$ cat src/rtl/captura_entrada_io.sv
// Input-capture stage for the CPU IN path: debounced push-button digit entry,
// stall request while a read is pending, ready pulse on delivery.
// Optional BCD display echo is built when CAPTURA_ECO_EN is defined.
module captura_entrada_io #(
  parameter int DIGITOS_MAX     = 3,
  parameter int DEBOUNCE_CICLOS = 4
) (
  input  logic        clock,
  input  logic        reset,
  input  logic        botaoPlaca,
  input  logic [3:0]  entradaDeDados,
  input  logic        pedidoLeitura,
  output logic        aguardando,
  output logic        dadoPronto,
  output logic [31:0] dadosLidos,
  output logic        erroDigito,
  output logic [3:0]  unidade,
  output logic [3:0]  dezena,
  output logic [3:0]  centena
);

  localparam int CW = (DEBOUNCE_CICLOS > 1) ? $clog2(DEBOUNCE_CICLOS) : 1;
  localparam logic [CW-1:0] DEB_LIM = CW'(DEBOUNCE_CICLOS - 1);
  localparam logic [3:0]    NUM_MAX = 4'(DIGITOS_MAX);

  typedef enum logic [1:0] {
    OCIOSO  = 2'd0,
    ESPERA  = 2'd1,
    ENTREGA = 2'd2
  } estado_t;

  logic [1:0]    sync_q;
  logic [CW-1:0] cont_q, cont_d;
  logic          nivel_q, nivel_d;
  logic          nivel_ant_q;
  logic          evento;

  estado_t       estado_q, estado_d;
  logic          armado_q, armado_d;
  logic [31:0]   acc_q, acc_d;
  logic [3:0]    num_q, num_d;
  logic [31:0]   dados_q, dados_d;
  logic          erro_q, erro_d;

  logic          inicia_leitura;
  logic          aborta;
  logic          press;
  logic          eh_digito;
  logic          eh_invalido;
  logic          aceita_digito;
  logic          limpa_acc;
  logic          confirma;

  // Button synchronizer, debounce and press-edge detection
  always_ff @(posedge clock or posedge reset) begin
    if (reset) begin
      sync_q      <= 2'b00;
      cont_q      <= '0;
      nivel_q     <= 1'b0;
      nivel_ant_q <= 1'b0;
    end else begin
      sync_q      <= {sync_q[0], botaoPlaca};
      cont_q      <= cont_d;
      nivel_q     <= nivel_d;
      nivel_ant_q <= nivel_q;
    end
  end

  // A differing sample advances the count; any agreeing sample restarts it.
  always_comb begin
    cont_d  = '0;
    nivel_d = nivel_q;
    if (sync_q[1] != nivel_q) begin
      if (cont_q == DEB_LIM) begin
        nivel_d = sync_q[1];
      end else begin
        cont_d = cont_q + 1'b1;
      end
    end
  end

  assign evento = nivel_q & ~nivel_ant_q;

  // Press decode; an abort in the same cycle as a press discards the press
  always_comb begin
    inicia_leitura = (estado_q == OCIOSO) && pedidoLeitura && armado_q;
    aborta         = (estado_q == ESPERA) && !pedidoLeitura;
    press          = (estado_q == ESPERA) && pedidoLeitura && evento;
    eh_digito      = (entradaDeDados <= 4'd9);
    eh_invalido    = (entradaDeDados >= 4'hA) && (entradaDeDados <= 4'hD);
    aceita_digito  = press && eh_digito && (num_q < NUM_MAX);
    limpa_acc      = press && (entradaDeDados == 4'hE);
    confirma       = press && (entradaDeDados == 4'hF);
    erro_d         = press && ((eh_digito && (num_q >= NUM_MAX)) || eh_invalido);
  end

  always_comb begin
    estado_d = estado_q;
    armado_d = armado_q;
    unique case (estado_q)
      OCIOSO: begin
        if (!pedidoLeitura) begin
          armado_d = 1'b1;
        end else if (inicia_leitura) begin
          estado_d = ESPERA;
        end
      end
      ESPERA: begin
        if (aborta) begin
          estado_d = OCIOSO;
          armado_d = 1'b1;
        end else if (confirma) begin
          estado_d = ENTREGA;
        end
      end
      ENTREGA: begin
        // Re-arm only after pedidoLeitura is seen low back in OCIOSO.
        armado_d = 1'b0;
        estado_d = OCIOSO;
      end
      default: begin
        estado_d = OCIOSO;
      end
    endcase
  end

  always_comb begin
    acc_d   = acc_q;
    num_d   = num_q;
    dados_d = dados_q;
    if (inicia_leitura || limpa_acc) begin
      acc_d = 32'd0;
      num_d = 4'd0;
    end else if (aceita_digito) begin
      acc_d = (acc_q << 3) + (acc_q << 1) + {28'd0, entradaDeDados};
      num_d = num_q + 4'd1;
    end
    if (confirma) begin
      dados_d = acc_q;
    end
  end

  always_ff @(posedge clock or posedge reset) begin
    if (reset) begin
      estado_q <= OCIOSO;
      armado_q <= 1'b1;
      acc_q    <= 32'd0;
      num_q    <= 4'd0;
      dados_q  <= 32'd0;
      erro_q   <= 1'b0;
    end else begin
      estado_q <= estado_d;
      armado_q <= armado_d;
      acc_q    <= acc_d;
      num_q    <= num_d;
      dados_q  <= dados_d;
      erro_q   <= erro_d;
    end
  end

  assign aguardando = (estado_q == ESPERA);
  assign dadoPronto = (estado_q == ENTREGA);
  assign dadosLidos = dados_q;
  assign erroDigito = erro_q;

`ifdef CAPTURA_ECO_EN
  // Echo register: shifts in each accepted digit, holds after delivery.
  logic [11:0] bcd_q, bcd_d;

  always_comb begin
    bcd_d = bcd_q;
    if (inicia_leitura || limpa_acc) begin
      bcd_d = 12'd0;
    end else if (aceita_digito) begin
      bcd_d = {bcd_q[7:0], entradaDeDados};
    end
  end

  always_ff @(posedge clock or posedge reset) begin
    if (reset) begin
      bcd_q <= 12'd0;
    end else begin
      bcd_q <= bcd_d;
    end
  end

  assign unidade = bcd_q[3:0];
  assign dezena  = bcd_q[7:4];
  assign centena = bcd_q[11:8];
`else
  assign unidade = 4'd0;
  assign dezena  = 4'd0;
  assign centena = 4'd0;
`endif

endmodule
$ cat config.mk
export PLATFORM = ihp-sg13g2
export DESIGN_NAME = captura_entrada_io
export DESIGN_NICKNAME = d
export VERILOG_FILES = /design/src/rtl/captura_entrada_io.sv
export SDC_FILE = /design/constraint.sdc
export NUM_CORES = 1
export LEC_CHECK = 0
export ABC_AREA = 1
export BUFFER_PORTS_ARGS = -buffer_cell sg13g2_buf_2
export CORE_ASPECT_RATIO = 2
export CORE_MARGIN = 25
export CORE_UTILIZATION = 42
export CTS_BUF_LIST = sg13g2_buf_2 sg13g2_buf_4 sg13g2_buf_8
export DETAILED_ROUTE_END_ITERATION = 12
export PLACE_DENSITY = 0.64
export SLEW_MARGIN = 20
export SYNTH_ARGS = -nofsm -noshare
export SYNTH_HDL_FRONTEND = slang
export SYNTH_SLANG_ARGS = --single-unit
$ cat constraint.sdc
create_clock -name clock -period 2.2 [get_ports clock]
set_input_delay 0.22 -clock clock [delete_from_list [all_inputs] [get_ports clock]]
set_output_delay 0.22 -clock clock [all_outputs]
set_load 0.03 [all_outputs]
======== Word level (Yosys, flattened, before mapping) ========
Cells that the tools add are included.
storage, ports and cells
  register bits after elaboration ......... 78
  output and inout port bits .............. 47
  word-level logic and storage cells ...... 67
operators by class
  $add $sub $neg .......................... 4
  magnitude comparators ................... 5
  eq/ne operators ......................... 11
  muxes and demuxes ....................... 14
  bitwise logic cells ..................... 2
  reductions and logical operators ........ 21
operators with widths
  kind                 count
  $mux 32              2
  $add 32x32->32       1
  $add 32x4->32        1
  $logic_and 1x1->1    12
  $mux 2               6
  $eq 4x4->1 const B   2
  $le 4x4->1 const B   2
  $mux 4               2
  $ne 2x2->1 const B   3
  $reduce_and 3->1     2
  $add 4x1->4 const B  1
  $eq 2x2->1 const B   2
  $ge 4x2->1 const B   1
  $ge 4x4->1 const B   1
  $lt 4x2->1 const B   1
  $pmux 2 s2           1
  $ne 3x1->1 const B   1
  $pmux 1 s3           1
  $reduce_bool 3->1    1
  $add 2x1->2 const B  1
  $eq 2x1->1 const B   1
  $logic_not 2->1      1
  $logic_or 1x1->1     2
  $mux 1               2
  7 further kinds      7

======== Longest topological paths before layout ========
Gate-level depths: netlist of the first run.
  depth in word-level cells ............... 7
  depth in mapped cells ................... 33

======== Worst setup path after synthesis of the first run ========
OpenSTA, ideal clock, no wires.
  kind .................................... flip-flop to flip-flop
  from .................................... register acc_q[2]
  to ...................................... register acc_q[31]
  arrival time ............................ 2.026 ns
  required time ........................... 2.078 ns
  path slack .............................. 0.052 ns
  stages on the path, launching flop included .. 31
  period minus slack after synthesis ...... 2.148 ns
  cell sequence ........................... dfrbpq_1 inv_16 o21ai_1 xnor2_1 nand2_1 nand2b_2 nand3_1 nand2_2 nand3_1 nand2_2 nand3_1 nand2_2 nand2_1 nand2_2 nand2_2 nand2_2 nand2_1 nand2_2 nand2_2 nand2_2 nand2_2 nand2_2 nand2_1 nand2_2 nand2_2 nand2_2 nand2_1 nand2_1 nand2_1 nand2_1 o21ai_1
on the way
  longest elaborated chain between the ends .. 4
RTL lines
  item                    line  source
  from (decl)             40    logic [31:0] acc_q, acc_d;
  from (signal assigned)  147   acc_q <= 32'd0;
  from (signal assigned)  154   acc_q <= acc_d;
  $add 32x32->32          135   acc_d = (acc_q << 3) + (acc_q << 1) + {28'd0, entradaDeDados};
  $add 32x4->32           135
  $mux 32                 134   end else if (aceita_digito) begin
  $mux 32                 131   if (inicia_leitura || limpa_acc) begin
Every way passes these cells. The select of a mux whose other input is x is not followed.
A chain may end at the register's enable or synchronous reset.

======== Final worst setup path of the first run ========
  from .................................... register acc_q[2]
  to ...................................... register acc_q[30]
Same word-level chain as after synthesis.

==> flow_summary.toml, run 1 <==
[run_status]
outcome = "complete, but fails checks"
violations = "max-fanout violations"

[setup_path]
cp_common_cell = "nand2_2"
reg2reg_depth = 31
crit_slowest_cell = "dfrbpq_1"
cp.arrival_ns = 2.31
worstPathMaxFanout = 4
r2r-end = "acc_q[30]"
worstPathRequired_ns = 2.31
slowest_delay_ns = 0.19
r2r_slack_ns = 0.004
worstSetupPathType = "reg2reg"
start_kind = "flip-flop"
worstReg2RegStart = "acc_q[2]"
crit_path_end_kind = "flip-flop"

[worst_hold_path]
holdPathEnd = "sync_q[0]"
hold_class = "in2reg"
holdPathStages = 1
min_from = "botaoPlaca"

[clock_network]
cts_buffers = 17
worstSkewPairLatency_ns = 0.23
cts.sinks = 78
clock_path_buffers = 2
clk_pin_slew_ns = 0.03
cts_tree = "done"
htreeDepth = 4
root_buffer = "buf_8"

[yosys]
yosys-mux-area-fraction_pct = 0.4243
synth_compound_area_share_pct = 14.98
synth_top_area_share_pct = 44.68
avgSynthCellArea_um2 = 14.23
synth.cell_area_um2 = 8553
netlist_instances = 601
synth_comb_area_leader = "simple AND/OR/NAND/NOR gates"
synth_seq_cells = 78
yosys.area.top_type = "dfrbpq_1"
yosysMostFrequentCell = "o21ai_1"
synthTopCellsByArea = "dfrbpq_1, o21ai_1, nand2_1"
yosysSeqAreaShare_pct = 44.68
synth_commonest_cells = "o21ai_1, nand2_1, dfrbpq_1"
synth-main-ff-cell = "dfrbpq_1"
synth_xor_area_share_pct = 9.673
yosys.area_share.simple_pct = 22.85
ys_warn_count = 1
ys_types = 30

[sta]
fmax_mhz = 455.4
grt_setup_unrepaired = "yes"
finalMaxSlewViolations = 0
finClkSkew_ns = 0.006591
setup_viol = 0
fin_crit_ns = 2.196
max_slew_margin_pct = 88.87
hold_viol = 0
drv_fanout = 1
worstMarginPinSlew_ns = 0.2791
timing.final.crit_share_pct = 99.81
holdWs_ns = 0.08026

[drt]
wl_um = 16600
wire_per_inst_um = 23.15
antenna_left = 0
first_pass_iters = 5
wl_metal4_um = 610
wirelength_metal2_um = 10230
drcViolationCount = 0
drt-initial-drc-count = 223
highest_layer = "Metal4"
via_count = 4171
via_per_inst = 5.817
wl_metal3_um = 5757

[cells_and_area]
syn2layout_area_growth_pct = 14.28
antenna_cells = 0
final_nets = 725
fin_area_um2 = 9774
final_util_pct = 48.63
finalNonFillerCells = 717
drive_gt1_share_pct = 15.76

[power]
p_per_area_nw_per_um2 = 347.2
clockPowerShare_pct = 27.9
ir_drop_v = 0.01305
internal-power_mw = 2.743
p_seq_share_pct = 61.3
combPwrFrac_pct = 10.8
switchingPower_uw = 650.7
p_leak_nw = 685.4
swShare_pct = 19.17

[global_routing]
grt_pass1_wl_um = 25730
grt_overflow = 0
antenna_found_initial = 0
grt_pass1_vias = 3939
grt_max_degree = 17
grt_use_total_pct = 6.094

[floorplan]
core_region_area_um2 = 20100
die_width_um = 150.9
die_area_um2 = 38000
die_h_um = 251.8
ioPinCount = 55
num_tap_cells = 0
row_count = 53
initial_utilization_pct = 42.56

[place]
place_inst = 690
port_buffers = 42
place_congestion = 0.4864
dp_hpwl_um = 13350
dpl_cell_area_um2 = 9299

[job]
drv_cap = 0
registers in the layout, summed over array words and instances (netlist names):
register / cells
estado_q: 2
num_q: 4
sync_q: 2
cont_q: 2
nivel_q: 1
dadosLidos: 32
acc_q: 32
nivel_ant_q: 1
armado_q: 1
erroDigito: 1
power by group through the flow:
stage	clock network, mW	registers [mW]	logic (mW)
global placement	0	2.10	0.347
finish	0.945	2.08	0.367
detailed placement	0	2.10	0.357
global route	1.01	2.09	0.402
floorplan	0	2.10	0.229
CTS	0.961	2.08	0.358
worst max-delay path by stage:
stage	startpoint	end	slack, ns	depth (start not counted)
after global placement	entradaDeDados[3]	acc_q[30]	-0.01	32
after CTS	acc_q[2]	acc_q[30]	0.002	31
after floorplan	acc_q[2]	acc_q[31]	0.05	30
after global routing	acc_q[3]	acc_q[30]	-0.16	29
after detailed placement	entradaDeDados[3]	acc_q[30]	-0.05	32
final	acc_q[2]	acc_q[30]	0.004	31
per-stage QoR:
stage	power (mW)	setup slack (ns)	TNS (ns)
floorplan	2.332	0.05156	0
global placement	2.443	-0.01375	-0.01375
detailed placement	2.454	-0.04981	-0.08699
CTS	3.401	0.002219	0
global route	3.503	-0.1571	-0.6192
finish	3.394	0.004149	0
repair_timing:
item	in CTS	in global routing
setup endpoints to repair	1	7
gates resized for setup	2	1
hold buffers	0	0
pin swaps	0	8
setup buffers	0	8
layout by cell type (no fill, tap or decap), types with 2 or more instances in the layout:
cell type,count
o21ai_1,90
nand2_1,89
dfrbpq_1,76
buf_1,66
inv_1,62
a21oi_1,43
buf_2,43
nor2_1,41
nand2_2,36
xnor2_1,29
xor2_1,28
nand3_1,24
buf_8,20
nor2b_1,14
tielo,12
nor3_1,10
inv_2,5
and2_1,4
nand2b_1,3
a21o_1,3
and3_1,2
nor2_2,2
nand3b_1,2
a22oi_1,2
mux2_1,2
dfrbpq_2,2
area by class of cell:
class | count | area (um^2)
tie cells | 12 | 87.09
repair buffers | 113 | 954.4
fillers | 1234 | 10320
multi-input cells | 429 | 4099
clock buffers | 17 | 401.0
flip-flops and latches | 78 | 3825
clock inverters | 2 | 10.89
inverters | 66 | 397.4
worst max-delay path, delay by kind of cell (launching register included):
family / cells / cell delay, ns
DFF: 1 / 0.19
buffers and inverters: 2 / 0.13
and+or+nand+nor: 27 / 1.49
AOI/OAI and AO/OA: 1 / 0.12
xor gates and xnor gates: 1 / 0.16
cells by family after synthesis:
family / after synthesis
simple gates: 231
compound gates: 139
buf+inv: 93
flops: 78
xor+xnor: 57
mux: 2
other cells: 1
per-layer routing:
layer | vias up | track usage [%]
Metal5 | - | 0
Metal4 | 0 | 0
Metal3 | 102 | 7.582
Metal2 | 1862 | 17.94
Metal1 | 2207 | -
Note: power is estimated with default switching activity, not from simulation.
==> inputs of run 2 (changes only) <==
CTS_BUF_LIST = not set   (was sg13g2_buf_2 sg13g2_buf_4 sg13g2_buf_8)
==> run 2 against run 1 <==
The run ends with max-fanout violations, negative setup slack unresolved. Sequential power about the same. Hold slack improved by 0.035 ns. Setup slack got worse by 0.012 ns. Final cell count increased by 0.14%.
==> flow_summary.toml, run 2 (synthesis results as in run 1) <==
[floorplan]
core_region_area_um2 = 20100
row_count = 53
die_area_um2 = 38000
die_width_um = 150.9
die_h_um = 251.8
initial_utilization_pct = 42.56
ioPinCount = 55
num_tap_cells = 0

[place]
preCtsSetupSlack_ns = -0.04981
port_buffers = 42
place_congestion = 0.4864
dpl_cell_area_um2 = 9299
dp_hpwl_um = 13350

[sta]
finClkSkew_ns = 0.01355
fin_crit_ns = 2.207
timing.final.crit_share_pct = 100.3
fin_ws_ns = -0.007493
max_slew_margin_pct = 89.99
drv_fanout = 1
setup_viol = 1
hold_viol = 0
fmax_mhz = 453.0
holdWs_ns = 0.1152
worstMarginPinSlew_ns = 0.2509
grt_setup_unrepaired = "yes"
finalMaxSlewViolations = 0

[cells_and_area]
final_cell_mix = "o21ai_1, nand2_1, dfrbpq_1"
final_util_pct = 50.45
final_common_cell = "o21ai_1"
fin_area_um2 = 10140
final_nets = 726
syn2layout_area_growth_pct = 18.54
drive_gt1_share_pct = 15.74
antenna_cells = 0

[run_status]
violations = "max-fanout violations, negative setup slack"
outcome = "complete, but fails checks"

[setup_path]
crit_path_end_kind = "flip-flop"
crit_slowest_cell = "dfrbpq_1"
cp_common_cell = "nand2_2"
worstSetupPathType = "reg2reg"
slowest_delay_ns = 0.26
worstPathMaxFanout = 5
r2r_slack_ns = -0.007
start_kind = "flip-flop"
cp.arrival_ns = 2.39
worstPathRequired_ns = 2.39

[drt]
via_per_inst = 5.837
drt-initial-drc-count = 203
wire_per_inst_um = 23.26
via_count = 4191
antenna_left = 0
first_pass_iters = 4
wl_um = 16700
drcViolationCount = 0

[job]
drv_cap = 0

[clock_network]
root_buffer = "buf_8"
cts_tree = "done"
cts.sinks = 78
htreeDepth = 4
cts_buffers = 17
worstSkewPairLatency_ns = 0.30
clock_path_buffers = 2
clk_pin_slew_ns = 0.03

[global_routing]
grt_pass1_wl_um = 25830
grt_use_total_pct = 6.150
antenna_found_initial = 0
grt_overflow = 0
grt_pass1_vias = 3947
grt_max_degree = 17

[power]
ir_drop_v = 0.02061
p_per_area_nw_per_um2 = 395.5
p_leak_nw = 674.0

[worst_hold_path]
hold_class = "in2reg"
[run 2: path summary, 6_finish.rpt]
| kind | start | to | depth (start not counted) |
|---|---|---|---|
| min in group asynchronous | reset | acc_q[6] | 2 |
| max in group asynchronous | reset | dadosLidos[19] | 4 |
| setup / recovery | acc_q[3] | acc_q[30] | 29 |
| setup reg to reg | acc_q[3] | acc_q[30] | 29 |
| hold / removal | entradaDeDados[0] | acc_q[0] | 3 |
| hold reg to reg | sync_q[0] | sync_q[1] | 0 |
[run 2: repair_timing]
action | CTS | global route
endpoints found under the setup margin | 1 | 7
endpoints found under the hold margin | 1 | 0
setup buffers | 0 | 8
resized for setup | 2 | 1
pin swaps | 0 | 7
hold buffers | 1 | 0
[run 2: final cells by class]
| class | count | area, um^2 |
|---|---|---|
| Fill cell | 1204 | 9959 |
| Multi-Input combinational cell | 429 | 4099 |
| Sequential cell | 78 | 3825 |
| Timing Repair Buffer | 114 | 970.7 |
| Clock buffer | 17 | 749.3 |
| Inverter | 66 | 397.4 |
| Tie cell | 12 | 87.09 |
| Clock inverter | 2 | 10.89 |
[run 2: metrics by stage]
step                  TNS, ns  instances  power, mW
finish              -0.007493        718      4.010
floorplan                   0        612      2.332
CTS                         0        710      4.030
global route          -0.9440        718      4.139
detailed placement   -0.08699        690      2.454
global placement     -0.01375        690      2.443
[run 2: critical path: cells and delay by family, from the launching register on]
kind / cells / cell delay, ns
XOR/XNOR: 2 / 0.34
flip-flops: 1 / 0.26
AND/OR/NAND/NOR: 27 / 1.48
[run 2: layer usage]
layer	GRT usage, %	part of all wire (%)	vias to the layer above	wire, um
Metal3	7.458	34	126	5759
Metal5	0	0	-	0
Metal1	-	-	2205	-
Metal4	0.1210	5.0	0	834
Metal2	18.23	61	1860	10110
[run 2: power breakdown]
part | total, mW | internal (mW) | switching [mW]
registers | 2.08 | 2.04 | 0.0445
clock network | 1.56 | 1.09 | 0.469
logic | 0.368 | 0.142 | 0.226
total | 4.01 | 3.27 | 0.739
